`src/rtl/hms_stopwatch.sv`:
```
// hms_stopwatch: hours/minutes/seconds stopwatch in packed BCD for the VGA
// time printer. A prescaler on the pixel clock produces the one-second tick.
// The printer sees a copy of the time that is reloaded once per frame.
module hms_stopwatch #(
    parameter int TICK_DIV  = 25000000,
    parameter bit VS_ACTIVE = 1'b0
) (
    input  logic       clk,
    input  logic       reset,
    input  logic       ss,
    input  logic       clr,
    input  logic       vs,
    output logic [7:0] th,
    output logic [7:0] tm,
    output logic [7:0] ts,
    output logic       running,
    output logic       tick
);

    localparam int PW = (TICK_DIV > 1) ? $clog2(TICK_DIV) : 1;
    localparam logic [PW-1:0] PRE_MAX = PW'(TICK_DIV - 1);

    typedef enum logic {
        STOP = 1'b0,
        RUN  = 1'b1
    } state_t;

    state_t        state;
    state_t        state_next;
    logic [PW-1:0] pre;
    logic [PW-1:0] pre_next;
    logic [7:0]    cur_h;
    logic [7:0]    cur_m;
    logic [7:0]    cur_s;
    logic [7:0]    h_next;
    logic [7:0]    m_next;
    logic [7:0]    s_next;
    logic          tick_next;
    logic          ss_prev;
    logic          vs_prev;
    logic          rise;
    logic          frame;

    // Advance one packed-BCD field by one; the caller handles the field's wrap.
    function automatic logic [7:0] bcd_step(input logic [7:0] v);
        if (v[3:0] == 4'd9)
            return {v[7:4] + 4'd1, 4'd0};
        else
            return {v[7:4], v[3:0] + 4'd1};
    endfunction

    // Next-state logic: edge detection, prescaler, clear and the BCD carry chain.
    always_comb begin
        rise       = ss & ~ss_prev;
        frame      = (vs == VS_ACTIVE) && (vs_prev != VS_ACTIVE);
        state_next = state;
        pre_next   = pre;
        tick_next  = 1'b0;
        h_next     = cur_h;
        m_next     = cur_m;
        s_next     = cur_s;

        if (state == RUN) begin
            if (pre == PRE_MAX) begin
                pre_next  = '0;
                tick_next = 1'b1;
                s_next    = (cur_s == 8'h59) ? 8'h00 : bcd_step(cur_s);
                if (cur_s == 8'h59) begin
                    m_next = (cur_m == 8'h59) ? 8'h00 : bcd_step(cur_m);
                    if (cur_m == 8'h59)
                        h_next = (cur_h == 8'h23) ? 8'h00 : bcd_step(cur_h);
                end
            end else begin
                pre_next = pre + PW'(1);
            end
        end else if (clr) begin
            pre_next = '0;
            h_next   = 8'h00;
            m_next   = 8'h00;
            s_next   = 8'h00;
        end

        if (rise)
            state_next = (state == RUN) ? STOP : RUN;
    end

    // Run/stop state machine with registered running/tick, time registers and frame latch.
    always_ff @(posedge clk) begin
        if (!reset) begin
            state   <= STOP;
            running <= 1'b0;
            tick    <= 1'b0;
            pre     <= '0;
            cur_h   <= 8'h00;
            cur_m   <= 8'h00;
            cur_s   <= 8'h00;
            th      <= 8'h00;
            tm      <= 8'h00;
            ts      <= 8'h00;
            ss_prev <= 1'b0;
            vs_prev <= ~VS_ACTIVE;
        end else begin
            state   <= state_next;
            running <= (state_next == RUN);
            tick    <= tick_next;
            pre     <= pre_next;
            cur_h   <= h_next;
            cur_m   <= m_next;
            cur_s   <= s_next;
            ss_prev <= ss;
            vs_prev <= vs;
            if (frame) begin
                th <= h_next;
                tm <= m_next;
                ts <= s_next;
            end
        end
    end

endmodule

```
`config.mk`:
```
export PLATFORM = ihp-sg13g2
export DESIGN_NAME = hms_stopwatch
export DESIGN_NICKNAME = d
export VERILOG_FILES = /design/src/rtl/hms_stopwatch.sv
export SDC_FILE = /design/constraint.sdc
export NUM_CORES = 1
export LEC_CHECK = 0
export BUFFER_PORTS_ARGS = -buffer_cell sg13g2_buf_2
export CORE_MARGIN = 20
export CORE_UTILIZATION = 50
export DETAILED_ROUTE_END_ITERATION = 8
export HOLD_SLACK_MARGIN = 0.06
export PLACE_DENSITY = 0.69
export SLEW_MARGIN = 20
export SYNTH_ARGS = -nofsm -noshare
export SYNTH_HDL_FRONTEND = slang
export SYNTH_SLANG_ARGS = --single-unit
```
`constraint.sdc`:
```
create_clock -name clk -period 2.7 [get_ports clk]
set_input_delay 0.27 -clock clk [delete_from_list [all_inputs] [get_ports clk]]
set_output_delay 0.27 -clock clk [all_outputs]
set_load 0.05 [all_outputs]
```
`ihp-sg13g2_excerpts/config.mk`:
```
# Excerpt of ihp-sg13g2/config.mk
# A value set with ?= is a default, which the design's own settings replace.
export DONT_USE_CELLS += \
sg13g2_lgcp_1 \
sg13g2_sighold \
sg13g2_slgcp_1 \
sg13g2_dfrbp_2
export IO_PLACER_V ?= Metal2
export IO_PLACER_H ?= Metal3
export CORE_MARGIN ?= 17.5
export PLACE_DENSITY ?= 0.65
export MIN_ROUTING_LAYER    ?= Metal2
export MAX_ROUTING_LAYER    ?= Metal5
```
`ihp-sg13g2_excerpts/tech.lef`:
```
# Excerpt of ihp-sg13g2/lef/sg13g2_tech.lef
LAYER Metal2
  TYPE ROUTING ;
  DIRECTION VERTICAL ;
  PITCH 0.48 ;
  WIDTH 0.20 ;
END Metal2
LAYER Metal3
  TYPE ROUTING ;
  DIRECTION HORIZONTAL ;
  PITCH 0.42 ;
  WIDTH 0.20 ;
END Metal3
LAYER Metal4
  TYPE ROUTING ;
  DIRECTION VERTICAL ;
  PITCH 0.48 ;
  WIDTH 0.20 ;
END Metal4
LAYER Metal5
  TYPE ROUTING ;
  DIRECTION HORIZONTAL ;
  PITCH 0.42 ;
  WIDTH 0.20 ;
END Metal5
# Excerpt of ihp-sg13g2/lef/sg13g2_stdcell.lef
SITE CoreSite
  CLASS CORE ;
  SIZE 0.48 BY 3.78 ;
END CoreSite
```
`ihp-sg13g2_excerpts/setRC.tcl`:
```
# Excerpt of ihp-sg13g2/setRC.tcl
# Resistance in kohm and capacitance in pF, per um of wire. Final timing uses extracted values instead.
set_layer_rc -layer Metal2 -resistance 2.53519E-03 -capacitance 1.69121E-04
set_layer_rc -layer Metal3 -resistance 1.54329E-03 -capacitance 1.82832E-04
set_layer_rc -layer Metal4 -resistance 6.31424E-04 -capacitance 1.66454E-04
set_layer_rc -layer Metal5 -resistance 6.84051E-04 -capacitance 8.57431E-05
set_wire_rc -signal -resistance 2.07259E-03 -capacitance 1.73072E-04
set_wire_rc -clock -resistance 2.48603E-03 -capacitance 1.44812E-04
```
`ihp-sg13g2_excerpts/cells.lib`:
```
/* Parts of the Liberty data used for synthesis and timing (excerpt, values as in the source). It
   holds, for a selection of cell families, the type with the most instances after synthesis of the
   first run. Some cells of the worst setup path after layout of the first run are included. Delay
   tables are given for some arcs of that path, cut to the rows and columns near its slews and
   loads. Where several tables fit an arc's edges, the slowest sets its delay; tables that set no
   delay on this path are left out. The other tables are samples, cut to their first index points.
   Everything else is left out. */
/* ihp-sg13g2/lib/sg13g2_stdcell_typ_1p20V_25C.lib */
library (sg13g2_stdcell_typ_1p20V_25C) {
  delay_model : table_lookup;
  capacitive_load_unit (1,pf);
  leakage_power_unit : "1pW";
  time_unit : "1ns";
  voltage_unit : "1V";
  nom_temperature : 25;
  nom_voltage : 1.2;
  operating_conditions (sg13g2_stdcell_typ_1p20V_25C) {
    process : 1;
    temperature : 25;
    voltage : 1.2;
  }
  power_lut_template (POWER_7x7ds1) {
    variable_1 : input_transition_time;
    variable_2 : total_output_net_capacitance;
  }
  lu_table_template (TIMING_DELAY_7x7ds1) {
    variable_1 : input_net_transition;
    variable_2 : total_output_net_capacitance;
  }
  power_lut_template (passive_POWER_7x1ds1) {
    variable_1 : input_transition_time;
  }
  cell (sg13g2_a21o_1) {
    area : 12.7008;
    pin (X) {
      direction : "output";
      function : "((A1*A2)+B1)";
      timing () {
        related_pin : "A1";
        timing_sense : positive_unate;
        timing_type : combinational;
        when : "!B1";
        cell_fall (TIMING_DELAY_7x7ds1) {
          index_1 ("0.0966, 0.174, 0.3294");
          index_2 ("0.001, 0.0234");
          values ( \
            "0.121914, 0.18623", \
            "0.142003, 0.208081", \
            "0.171254, 0.24099" \
          );
        }
      }
    }
    pin (A1) {
      direction : "input";
      capacitance : 0.00271758;
    }
    pin (A2) {
      direction : "input";
      capacitance : 0.00280734;
    }
    pin (B1) {
      direction : "input";
      capacitance : 0.00263163;
    }
  }
  cell (sg13g2_a21oi_1) {
    area : 9.072;
    cell_leakage_power : 114.477;
    pin (Y) {
      direction : "output";
      function : "!((A1*A2)+B1)";
      internal_power () {
        related_pin : "B1";
        rise_power (POWER_7x7ds1) {
          index_1 ("0.0186, 0.0966, 0.174");
          index_2 ("0.001, 0.0234");
          values ( \
            "0.00220478, 0.00264468", \
            "0.00214634, 0.00240001", \
            "0.00229774, 0.00232475" \
          );
        }
      }
    }
    pin (A1) {
      direction : "input";
      capacitance : 0.00301392;
    }
    pin (A2) {
      direction : "input";
      capacitance : 0.00304949;
    }
    pin (B1) {
      direction : "input";
      capacitance : 0.00287829;
    }
  }
  cell (sg13g2_and4_2) {
    area : 16.3296;
    pin (X) {
      direction : "output";
      function : "(A*B*C*D)";
      timing () {
        related_pin : "B";
        timing_sense : positive_unate;
        timing_type : combinational;
        cell_rise (TIMING_DELAY_7x7ds1) {
          index_1 ("0.0966, 0.174");
          index_2 ("0.001, 0.0468");
          values ( \
            "0.186775, 0.286222", \
            "0.213057, 0.31363" \
          );
        }
      }
    }
    pin (A) {
      direction : "input";
      capacitance : 0.00237367;
    }
    pin (B) {
      direction : "input";
      capacitance : 0.00249258;
    }
    pin (C) {
      direction : "input";
      capacitance : 0.00249039;
    }
    pin (D) {
      direction : "input";
      capacitance : 0.0024971;
    }
  }
  cell (sg13g2_dfrbpq_1) {
    area : 48.9888;
    cell_leakage_power : 510.516;
    pin (Q) {
      direction : "output";
      function : "IQ";
      timing () {
        related_pin : "CLK";
        timing_sense : non_unate;
        timing_type : rising_edge;
        cell_rise (TIMING_DELAY_7x7ds1) {
          index_1 ("0.0186, 0.0966, 0.174");
          index_2 ("0.0234, 0.039");
          values ( \
            "0.221556, 0.264872", \
            "0.259702, 0.303134", \
            "0.28525, 0.328671" \
          );
        }
      }
    }
    pin (CLK) {
      direction : "input";
      capacitance : 0.00276968;
      internal_power () {
        rise_power (passive_POWER_7x1ds1) {
          index_1 ("0.0186, 0.0966, 0.174");
          values ( \
            "0.0110468, 0.0106605, 0.0106869" \
          );
        }
      }
    }
    pin (D) {
      direction : "input";
      capacitance : 0.00141962;
    }
    pin (RESET_B) {
      direction : "input";
      capacitance : 0.00508666;
    }
    ff (IQ,IQN) {
      clear : "RESET_B'";
      clocked_on : "CLK";
      next_state : "D";
    }
  }
  cell (sg13g2_nand2_1) {
    area : 7.2576;
    cell_leakage_power : 81.2456;
    pin (Y) {
      direction : "output";
      function : "!(A*B)";
    }
    pin (A) {
      direction : "input";
      capacitance : 0.00288593;
    }
    pin (B) {
      direction : "input";
      capacitance : 0.00297812;
    }
  }
  cell (sg13g2_nor2_1) {
    area : 7.2576;
    cell_leakage_power : 82.9235;
    pin (Y) {
      direction : "output";
      function : "!(A+B)";
    }
    pin (A) {
      direction : "input";
      capacitance : 0.00304068;
    }
    pin (B) {
      direction : "input";
      capacitance : 0.00291906;
    }
  }
  cell (sg13g2_nor3_2) {
    area : 16.3296;
    pin (Y) {
      direction : "output";
      function : "!(A+B+C)";
      timing () {
        related_pin : "A";
        timing_sense : negative_unate;
        timing_type : combinational;
        cell_rise (TIMING_DELAY_7x7ds1) {
          index_1 ("0.3294, 0.6408");
          index_2 ("0.001, 0.0468");
          values ( \
            "0.128533, 0.362803", \
            "0.149125, 0.428172" \
          );
        }
      }
    }
    pin (A) {
      direction : "input";
      capacitance : 0.00575969;
    }
    pin (B) {
      direction : "input";
      capacitance : 0.0057518;
    }
    pin (C) {
      direction : "input";
      capacitance : 0.00557185;
    }
  }
  cell (sg13g2_o21ai_1) {
    area : 9.072;
    cell_leakage_power : 126.64;
    pin (Y) {
      direction : "output";
      function : "!((A1+A2)*B1)";
    }
    pin (A1) {
      direction : "input";
      capacitance : 0.00337155;
    }
    pin (A2) {
      direction : "input";
      capacitance : 0.0033406;
    }
    pin (B1) {
      direction : "input";
      capacitance : 0.00320963;
    }
  }
}
```
The excerpt's cells in the synthesized netlist of the first run
{"lib_cell": "dfrbpq_1", "n": 77, "total_area_um2": 3772.1}
{"lib_cell": "a21oi_1", "n": 50, "total_area_um2": 453.6}
{"lib_cell": "nand2_1", "n": 43, "total_area_um2": 312.1}
{"lib_cell": "nor2_1", "n": 43, "total_area_um2": 312.1}
{"lib_cell": "o21ai_1", "n": 40, "total_area_um2": 362.9}
{"lib_cell": "a21o_1", "n": 5, "total_area_um2": 63.5}
{"lib_cell": "nor3_2", "n": 2, "total_area_um2": 32.7}
{"lib_cell": "and4_2", "n": 1, "total_area_um2": 16.3}
{"lib_cell": "types not in the excerpt (31)", "n": 264, "total_area_um2": 2788.5}
{"lib_cell": "total", "n": 525, "total_area_um2": 8113.8}

Worst setup path after layout of the first run, arc by arc
Extracted parasitics: loads include the wires, and delays are computed at the effective capacitance, not at the whole load.
{"block": "layout_launch", "path_type": "register to register", "launch_clock_arrival_ns": 0.3314}
{"lib_cell": "dfrbpq_1", "pins": "CLK -> Q", "edge_in_out": "rise -> rise", "input_wire_delay_ns": 0.0000, "input_transition_ns": 0.0348, "output_load_pF": 0.0251, "cell_delay_ns": 0.2341, "t_out_ns": 0.5655}
{"lib_cell": "and4_2", "pins": "B -> X", "edge_in_out": "rise -> rise", "input_wire_delay_ns": 0.0001, "input_transition_ns": 0.1076, "output_load_pF": 0.0170, "cell_delay_ns": 0.2254, "t_out_ns": 0.7910}
{"lib_cell": "nand4_1", "pins": "C -> Y", "edge_in_out": "rise -> fall", "input_wire_delay_ns": 0.0001, "input_transition_ns": 0.0674, "output_load_pF": 0.0474, "cell_delay_ns": 0.4641, "t_out_ns": 1.2552}
{"lib_cell": "nor3_2", "pins": "A -> Y", "edge_in_out": "fall -> rise", "input_wire_delay_ns": 0.0010, "input_transition_ns": 0.5320, "output_load_pF": 0.0410, "cell_delay_ns": 0.3714, "t_out_ns": 1.6277}
{"lib_cell": "buf_1", "pins": "A -> X", "edge_in_out": "rise -> rise", "input_wire_delay_ns": 0.0002, "input_transition_ns": 0.3265, "output_load_pF": 0.0394, "cell_delay_ns": 0.2466, "t_out_ns": 1.8744}
{"lib_cell": "nor2_1", "pins": "A -> Y", "edge_in_out": "rise -> fall", "input_wire_delay_ns": 0.0004, "input_transition_ns": 0.1667, "output_load_pF": 0.0234, "cell_delay_ns": 0.1554, "t_out_ns": 2.0302}
{"lib_cell": "a21o_1", "pins": "A1 -> X", "edge_in_out": "fall -> fall", "input_wire_delay_ns": 0.0001, "input_transition_ns": 0.1077, "output_load_pF": 0.0033, "cell_delay_ns": 0.1314, "t_out_ns": 2.1618}
{"lib_cell": "a21o_1", "pins": "A2 -> X", "edge_in_out": "fall -> fall", "input_wire_delay_ns": 0.0000, "input_transition_ns": 0.0307, "output_load_pF": 0.0019, "cell_delay_ns": 0.1079, "t_out_ns": 2.2697}
{"block": "layout_capture", "t_arrival_ns": 2.2697, "required_ns": 2.9212, "path_slack_ns": 0.6514}

==> reports/results.tsv, run 1 <==
metric	value	unit
Post-CTS Setup Inserts	0	
routed vias/inst	6.201	
P_sw	0.4462	mW
crit share post-route	0.7587	
Syn-to-layout area delta	13.35	%
syn_area_per_cell	15.46	um^2
final-stage net count	645	
Post-Route Setup TNS	0	ns
Finished Layout Cells	641	
Final HPWL DP	12120	um
WHS	0.09486	ns
IO Pins	31	
hold crit path type	primary input to flip-flop	
Cell Pwr Density	272.6	nW/um^2
share of layout cells above drive strength 1	0.09204	
dpl cells	621	
kind of critical path	flip-flop to flip-flop	
clk buf depth	2	
Top Metal Used	Metal4	
post-CTS sizing	0	
WL Metal2	7819	um
CTS clk-pin slew, worst paths	0.03	ns
WL Metal4	554	um
vias in the first global route	3951	
drt first pass iters	4	
die height	167.4	um
Setup WS post-layout	0.6514	ns
GRT Overall Usage	0.07771	
WL Metal3	7323	um
Flop pwr share	0.631	
max-cap violation count	0	
crit path time final	2.049	ns
DP Worst Slack	0.7157	ns
Fin. Hold Viols	0	
dominant synthesized flop cell	dfrbpq_1	
latest clock arrival within the worst-skew pair	0.33	ns
Synth top area share	0.4649	
routed vias	3975	
status	complete, but fails checks	
largest area contributor in the netlist	dfrbpq_1	
clock skew	0.006696	ns
#FFs+latches synth	77	
WL/cell	24.49	um
Yosys cell types	39	
pin count of the biggest net entering global routing	17	
design area	9197	um^2
Post-Synthesis Cells	525	
Pint	2.061	mW
Worst setup SP type	flip-flop	
clock sinks	77	
Lkg Pwr	417.7	nW
initial DRC count	218	
Antenna diodes	0	
PortBufs	30	
max-fanout violation count	1	
Sw Share	0.1780	
chip width	167.4	um
count leader, synth	dfrbpq_1	
DR DRC count	0	
Seq/Total Area, Yosys	0.4649	
Ys Warns	1	
core area	15390	um^2
Cell Area, Synth	8114	um^2
most common library cells after synthesis	dfrbpq_1 (77), a21oi_1 (50), nand2_1 (43), nor2_1 (43), o21ai_1 (40)	
failing checks	fanout limit	
Peak supply drop	4443	uV
crit path DAT	2.27	ns
Critical Path RT	2.92	ns
CP endpoint kind	flip-flop	
total congestion overflow	0	
f_max	488.1	MHz
H-tree depth	4	
CTS Hold Bufs	0	
post-route ant nets	0	
max-slew violations	0	
Slew HR	0.7878	
Setup-failing EPs final	0	
cts bufs inserted	17	
DIE AREA	28020	um^2
GP Congestion	0.4904	
Synth area leaders	dfrbpq_1 (46%), a21oi_1 (5.6%), o21ai_1 (4.5%)	
RSZ-0062 raised after global routing	false	
Least-Margin Pin Slew	0.5320	ns
Tapcells	0	
area post-placement	8789	um^2
Crit Path Max Fanout	8	
Clock Tree Root	buf_4	
Initial Util	0.5274	
clock network fraction of design power	0.302	
initial antenna violation count	0	
Gate power share	0.067	
final WL	15700	um
CTS tree	built	
first-pass GRT wire length	25250	um
num rows	32	
==> cells by family (layout without fill, tap and decap cells) <==
kind of cell,Yosys count,after routing,synth area share
AOI/OAI and AO/OA,105,105,0.1241
buffers and inverters,60,100,0.05859
and+or+nand+nor,253,253,0.2941
other,1,77,0.0008945
xor gates and xnor gates,17,17,0.03041
muxes,12,12,0.02706
DFF,77,77,0.4649
==> cells in the final DEF, fill, tap and decap left out, types with 2 or more instances in the layout <==
cell type / count
buf_8: 16
a21o_1: 5
nand4_1: 28
a22oi_1: 5
and4_1: 3
buf_1: 30
or3_1: 2
nand2b_1: 13
nor4_2: 3
xor2_1: 7
nand2_1: 43
nand3_1: 29
nand3b_1: 5
or2_1: 3
o21ai_1: 40
mux2_1: 11
nor3_1: 20
and2_1: 15
nor2b_1: 13
a21oi_1: 50
nor4_1: 15
inv_1: 23
and3_1: 6
buf_2: 30
xnor2_1: 10
dfrbpq_1: 77
nor2_1: 43
nor3_2: 2
a221oi_1: 5
tiehi: 77
or4_1: 4
==> final timing paths <==
| kind | startpoint | endpoint | slack, ns | depth (start not counted) |
|---|---|---|---|---|
| setup reg to reg | pre[12] | pre[24] | 0.65 | 7 |
| setup / recovery | pre[12] | pre[24] | 0.65 | 7 |
| hold reg to reg | th[0] | th[0] | 0.30 | 2 |
| hold / removal | ss | ss_prev | 0.09 | 2 |
==> worst max-delay path, stage by stage (launching register included) <==
cell,delay [ns]
dfrbpq_1,0.23
and4_2,0.23
nand4_1,0.46
nor3_2,0.37
buf_1,0.25
nor2_1,0.16
a21o_1,0.13
a21o_1,0.11
==> state kept, by name, summed over array words and instances (netlist names) <==
name,flops
ts,8
vs_prev,1
th,8
tick,1
state,1
ss_prev,1
cur_s,8
tm,8
cur_h,8
pre,25
cur_m,8
==> final cells by class <==
class,count,area (um^2)
tie,77,558.8
clock inverter,3,16.33
sequential,77,3772
inverter,20,108.9
multi-input combinational,387,3859
timing repair buffer,60,489.9
fill,864,6189
clock buffer,17,391.9
==> layer usage <==
layer	vias to the layer above	global-route usage
Metal2	1822	0.1884
Metal4	0	0
Metal3	87	0.1291
Metal5	-	0
Metal1	2066	-
==> power groups by stage <==
stage / clock, mW / sequential, mW / combinational [mW]
2_1_floorplan: 0 / 1.63 / 0.0842
3_3_place_gp: 0 / 1.60 / 0.164
3_5_place_dp: 0 / 1.60 / 0.166
4_1_cts: 0.773 / 1.58 / 0.167
5_1_grt: 0.823 / 1.58 / 0.186
6_report: 0.758 / 1.58 / 0.168
==> metrics by stage <==
stage	util	power, mW
2_1_floorplan	-	1.710
3_3_place_gp	0.5712	1.761
3_5_place_dp	0.5712	1.764
4_1_cts	0.5978	2.521
5_1_grt	0.5978	2.590
6_report	0.5978	2.507
Power figures use the tool's default switching activity.
==> inputs of run 2 (changes only) <==
- ABC_AREA: not set -> 1
- PLACE_DENSITY: 0.69 -> 0.73
- clock period: 2.7 -> 1.85 ns (I/O delays scaled with it)
==> run 2 against run 1 <==
Against the previous run:
- the run still ends with fanout limit unresolved
- combinational power increased by 29%
- non-clock buffer count increased by 10
- count of clock-buffer cells in the layout unchanged
- flip-flop and latch count unchanged
- via count decreased by 16%
- synthesized area decreased by 12%
==> reports/results.tsv, run 2 <==
metric	value	unit	change
Seq/Total Area, Yosys	0.5308		+0.06590
cts bufs inserted	17		unchanged
IO Pins	31		unchanged
hold_sp	clr		
clock skew	0.01277	ns	+0.006075 ns
Crit Path Max Fanout	5		-3
kind of critical path	flip-flop to flip-flop		
Sw Share	0.1667		-0.01131
Initial Util	0.5265		-0.0008800
core area	13500	um^2	-12%
#FFs+latches synth	77		unchanged
Clock Tree Root	buf_4		
hold crit path type	primary input to flip-flop		
max-fanout violation count	1		unchanged
PortBufs	30		unchanged
Post-Route Setup TNS	0	ns	unchanged
Reg-to-Reg Start	pre[7]		
syn_area_per_cell	15.28	um^2	-1.1%
DIE AREA	25350	um^2	-9.5%
latest clock arrival within the worst-skew pair	0.34	ns	about the same
R2R setup slack	0.13	ns	-0.52 ns
Syn-to-layout area delta	19.61	%	
Critical Path RT	2.06	ns	-0.86 ns
worst setup path end	th[5]		
routed vias/inst	5.496		-11%
Cell Area, Synth	7107	um^2	-12%
GP Congestion	0.4988		+1.7%
H-tree depth	4		unchanged
count leader, synth	dfrbpq_1		
drt first pass iters	4		unchanged
f_max	582.1	MHz	+19%
Least-Margin Pin Slew	0.2847	ns	-0.2473 ns
largest area contributor in the netlist	dfrbpq_1		
crit path time final	1.718	ns	-0.3307 ns
Peak supply drop	4400	uV	-0.97%
Flop pwr share	0.640		+0.009
dpl cells	583		-6.1%
clk buf depth	2		unchanged
largest register by flop count	pre		
post-route ant nets	0		unchanged
pin count of the biggest net entering global routing	17		unchanged
most frequent cells in the layout	dfrbpq_1 (77), tiehi (77), nor2_1 (60), nand2_1 (57)		
final core occ	0.6297		+0.03195
Synth top area share	0.5308		+0.06590
crit path DAT	1.93	ns	-0.34 ns
Finished Layout Cells	611		-4.7%
chip width	159.2	um	-4.9%
Post-Synthesis Cells	465		-11%
dominant synthesized flop cell	dfrbpq_1		
first-pass GRT wire length	19590	um	-22%
max-slew violations	0		unchanged
WL/cell	19.72	um	-19%
Cell Pwr Density	423.6	nW/um^2	+55%
worst setup path start	pre[7]		
crit share post-route	0.9286		+0.1699
max reg flops	25		unchanged
num rows	30		-6.3%
failing checks	fanout limit		
initial antenna violation count	0		unchanged
Yosys cell types	30		-23%
GRT Overall Usage	0.06609		-0.01162
CP endpoint kind	flip-flop		
DR DRC count	0		unchanged
FF-to-FF End	th[5]		
area post-placement	7987	um^2	-9.1%
max-cap violation count	0		unchanged
CTS tree	built		
Antenna diodes	0		unchanged
most common library cells after synthesis	dfrbpq_1 (77), nor2_1 (60), nand2_1 (57)		
clock sinks	77		unchanged
Tapcells	0		unchanged
clock network fraction of design power	0.300		-0.002
Reg2Reg Depth	12		+5
initial DRC count	155		-29%
Pwr Total	3.601	mW	+44%
Setup-failing EPs final	0		unchanged
status	complete, but fails checks		
CTS clk-pin slew, worst paths	0.03	ns	about the same
Pint	3.000	mW	+46%
share of layout cells above drive strength 1	0.1146		+0.02252
RSZ-0062 raised after global routing	true		
die height	159.2	um	-4.9%
final-stage net count	615		-4.7%
Gate power share	0.060		-0.007
Ys Warns	1		unchanged
final WL	12050	um	-23%
Lkg Pwr	346.6	nW	-17%
P_sw	0.6001	mW	+34%
Fin. Hold Viols	0		unchanged
Slew HR	0.8864		+0.09861
Worst setup SP type	flip-flop		
vias in the first global route	3319		-16%
design area	8500	um^2	-7.6%
Final HPWL DP	9260	um	-24%
total congestion overflow	0		unchanged
routed vias	3358		-16%
Synth area leaders	dfrbpq_1 (53%), o21ai_1 (6.3%), nor2_1 (6.1%)		
[run 2: cell types whose count changed in the layout (fill, tap and decap cells not counted), moves of 9 or more]
cell and change:
inv_1 +26, nand4_1 -22, nor2_1 +17, nor4_1 -15
nand2_1 +14, and2_1 -13, nand3_1 -12, mux2_1 -11
o21ai_1 +9
[run 2: critical path, cell delays in order, from the launching register on]
cell      delay, ns
dfrbpq_1       0.20
nor2_1         0.12
nand3_1        0.13
nor2_2         0.09
nand3_1        0.16
nor3_2         0.15
buf_8          0.11
nand3_1        0.16
nor2_1         0.11
xnor2_1        0.08
o21ai_1        0.16
nor2_1         0.07
nor2_1         0.06
[run 2: timing repair]
action	CTS	global route
hold buffers	3	0
setup buffers	0	5
gates resized for setup	0	1
endpoints found under the hold margin	5	0
endpoints found under the setup margin	0	12
[run 2: layer usage]
metal | wire [um] | part of all wire | vias up | global-route usage
Metal1 | - | - | 1826 | -
Metal2 | 6481 | 0.54 | 1464 | 0.1627
Metal3 | 5192 | 0.43 | 68 | 0.1078
Metal5 | 0 | 0 | - | 0
Metal4 | 372 | 0.031 | 0 | 0
[run 2: cell families after synthesis]
group / synth area share
buf+inv: 0.06357
simple gates: 0.2267
other cells: 0.001021
xor+xnor: 0.01634
flops: 0.5308
compound gates: 0.1615
[run 2: area by class of cell]
cell class | instances | area, um^2
multi-input combinational | 318 | 2879
inverter | 49 | 275.8
fill | 711 | 4999
clock inverter | 3 | 16.33
sequential | 77 | 3772
clock buffer | 17 | 391.9
tie | 77 | 558.8
timing repair buffer | 70 | 606.0
[run 2: through the flow]
stage,hold slack (ns),setup slack [ns]
floorplan,0.2644,0.3796
global placement,0.3040,0.09014
detailed placement,0.2995,0.04045
CTS,0.1981,0.01835
global route,0.2078,-0.04128
finish,0.1982,0.1321
[run 2: power by group through the flow]
stage,Sequential [mW],Combinational [mW],Clock (mW)
4_1_cts,2.30,0.216,1.12
3_3_place_gp,2.33,0.209,0
3_5_place_dp,2.33,0.212,0
5_1_grt,2.30,0.239,1.17
2_1_floorplan,2.38,0.0986,0
6_report,2.30,0.216,1.08
[run 2: worst min-delay path by stage]
| stage | to | slack (ns) | depth (start not counted) |
|---|---|---|---|
| after global placement | pre[23] | 0.30 | 1 |
| after global routing | cur_m[1] | 0.21 | 4 |
| after detailed placement | pre[23] | 0.30 | 1 |
| after CTS | cur_m[1] | 0.20 | 4 |
| after floorplan | ss_prev | 0.26 | 2 |
| final | cur_m[1] | 0.20 | 4 |
==> inputs of run 3 (changes only) <==
- ABC_AREA: 1 -> not set
- PLACE_DENSITY: 0.73 -> 0.72
==> run 3 against run 2 <==
Against the previous run:
- the run still ends with fanout limit unresolved
- register-to-register slack worse by 0.02 ns
- global-route usage is 1.2 points higher
- critical path depth is 5 lower
- clock skew is 0.0063 ns lower
- fmax is 1.1% lower
- highest routed layer unchanged
- via count is 20% higher
- power is 1.5% higher
- hold slack worse by 0.045 ns
- core utilization is 2.3 points lower
- flip-flop and latch count stayed put
- critical path type unchanged
==> reports/results.tsv, run 3 (synthesis gave the netlist of run 1 again) <==
metric	value	unit	change
status	complete, but fails checks		
failing checks	fanout limit		
Reg2Reg Depth	7		-5
worst path cell trace	and4_2, nand4_1, buf_1, nor4_2, nand4_1, mux2_1, a21oi_1		
DIE AREA	28020	um^2	+11%
pin count of the biggest net entering global routing	17		unchanged
largest register by flop count	pre		
IO Pins	31		unchanged
max-cap violation count	0		unchanged
Sw Share	0.1752		+0.008498
Peak supply drop	4399	uV	about the same
Lkg Pwr	417.2	nW	+20%
WL/cell	24.19	um	+23%
final WL	15870	um	+32%
post-CTS sizing	0		unchanged
CP delay by family, top	simple AND/OR/NAND/NOR gates		
die height	167.4	um	+5.1%
Initial Util	0.5274		+0.0008800
Post-CTS Setup Inserts	0		unchanged
CP endpoint kind	flip-flop		
worst setup path start	pre[12]		
CTS tree	built		
latest clock arrival within the worst-skew pair	0.34	ns	about the same
kind of critical path	flip-flop to flip-flop		
hold crit path type	primary input to flip-flop		
Final HPWL DP	12310	um	+33%
P_sw	0.6402	mW	+6.7%
Multi-input gate area	3859	um^2	+34%
Syn-to-layout area delta	15.07	%	
# fillers	826		+16%
clock network fraction of design power	0.299		about the same
clock skew	0.006521	ns	-0.006250 ns
num rows	32		+6.7%
core area	15390	um^2	+14%
Gate power share	0.070		+0.010
Antenna diodes	0		unchanged
Reg area	3772	um^2	unchanged
H-tree depth	4		unchanged
cts bufs inserted	17		unchanged
final-stage net count	660		+7.3%
routed vias	4041		+20%
chip width	167.4	um	+5.1%
Worst setup SP type	flip-flop		
Crit Path Max Fanout	8		+3
area post-placement	8880	um^2	+11%
vias in the first global route	4026		+21%
Setup-failing EPs final	0		unchanged
RSZ-0062 raised after global routing	false		
first-pass GRT wire length	25440	um	+30%
f_max	575.8	MHz	-1.1%
final core occ	0.6068		-0.02286
crit path DAT	1.94	ns	about the same
most frequent cells in the layout	dfrbpq_1 (77), tiehi (77), a21oi_1 (50), nor2_1 (43), nand2_1 (43)		
hold depth	4		unchanged
GP Congestion	0.4885		-2.1%
Flop pwr share	0.631		-0.009
max reg flops	25		unchanged
drt first pass iters	4		unchanged
WP depth	7		-5
clk buf depth	2		unchanged
max-slew violations	0		unchanged
crit path time final	1.737	ns	+0.01888 ns
CTS clk-pin slew, worst paths	0.03	ns	about the same
WHS	0.1531	ns	-0.04500 ns
worst path bufs/invs	1		unchanged
Pwr Total	3.655	mW	+1.5%
total congestion overflow	0		unchanged
design area	9337	um^2	+9.8%
Fin. Hold Viols	0		unchanged
Slew HR	0.8546		-0.03185
max-fanout violation count	1		unchanged
CTS Hold Bufs	3		unchanged
cell repeated most along the worst path	nand4_1		
crit share post-route	0.9388		+0.01020
Clock Tree Root	buf_4		
share of layout cells above drive strength 1	0.09299		-0.02158
Critical Path RT	2.06	ns	about the same
Least-Margin Pin Slew	0.3646	ns	+0.07986 ns
post-route ant nets	0		unchanged
GRT Overall Usage	0.07809		+0.01200
initial DRC count	287		+85%
Reg-to-Reg Start	pre[12]		
Cell Pwr Density	391.4	nW/um^2	-7.6%
Pint	3.014	mW	+0.46%
PortBufs	30		unchanged
initial antenna violation count	0		unchanged
clock sinks	77		unchanged
Tapcells	0		unchanged
DR DRC count	0		unchanged
Post-Route Setup TNS	0	ns	unchanged
CP max-delay cell	nor4_2		
largest stage delay on the critical path	0.32	ns	+0.12 ns
hold_sp	clr		
routed vias/inst	6.160		+12%
## run 3: cell count changes in the layout (fill, tap and decap cells not counted), moves of 8 or more
cell     previous run  this run
and2_1              2        15
a22oi_1            13         5
inv_1              49        23
nor4_1              0        15
nand2_2             9         1
mux2_1              0        11
o21ai_1            49        40
nor2b_1             5        13
nand4_1             6        28
nor2_1             60        43
nand2_1            57        43
nand3_1            17        29
## run 3: final cells by class
class / count / share of cell area
Clock buffer: 17 / 0.04197
Clock inverter: 3 / 0.001749
Inverter: 20 / 0.01166
Multi-Input combinational cell: 387 / 0.4133
Sequential cell: 77 / 0.4040
Tie cell: 77 / 0.05985
Timing Repair Buffer: 75 / 0.06743
## run 3: per-layer routing
layer	track usage	wire [um]	vias up
Metal2	0.1821	7637	1826
Metal5	0	0	-
Metal4	0.001453	680	0
Metal1	-	-	2097
Metal3	0.1341	7554	118
## run 3: through the flow
stage,std cells,setup slack (ns)
2_1_floorplan,601,0.3933
3_3_place_gp,633,0.2181
3_5_place_dp,633,0.1550
4_1_cts,656,0.1372
5_1_grt,656,0.004277
6_report,656,0.1132
## run 3: final timing paths
path	endpoint	slack [ns]
setup reg to reg	tm[2]	0.11
hold / removal	pre[9]	0.15
hold reg to reg	tm[6]	0.29
setup / recovery	tm[2]	0.11
## run 3: tightest hold or removal path: cells and delay by family
kind / cells / cell delay [ns]
and+or+nand+nor: 2 / 0.09
buffers and inverters: 1 / 0.12
AOI/OAI and AO/OA: 1 / 0.05
## run 3: power groups by stage
| stage | Combinational [mW] | Sequential (mW) | Clock, mW |
|---|---|---|---|
| floorplan | 0.123 | 2.37 | 0 |
| global placement | 0.247 | 2.33 | 0 |
| detailed placement | 0.249 | 2.33 | 0 |
| CTS | 0.254 | 2.31 | 1.12 |
| global route | 0.282 | 2.31 | 1.19 |
| finish | 0.255 | 2.31 | 1.09 |
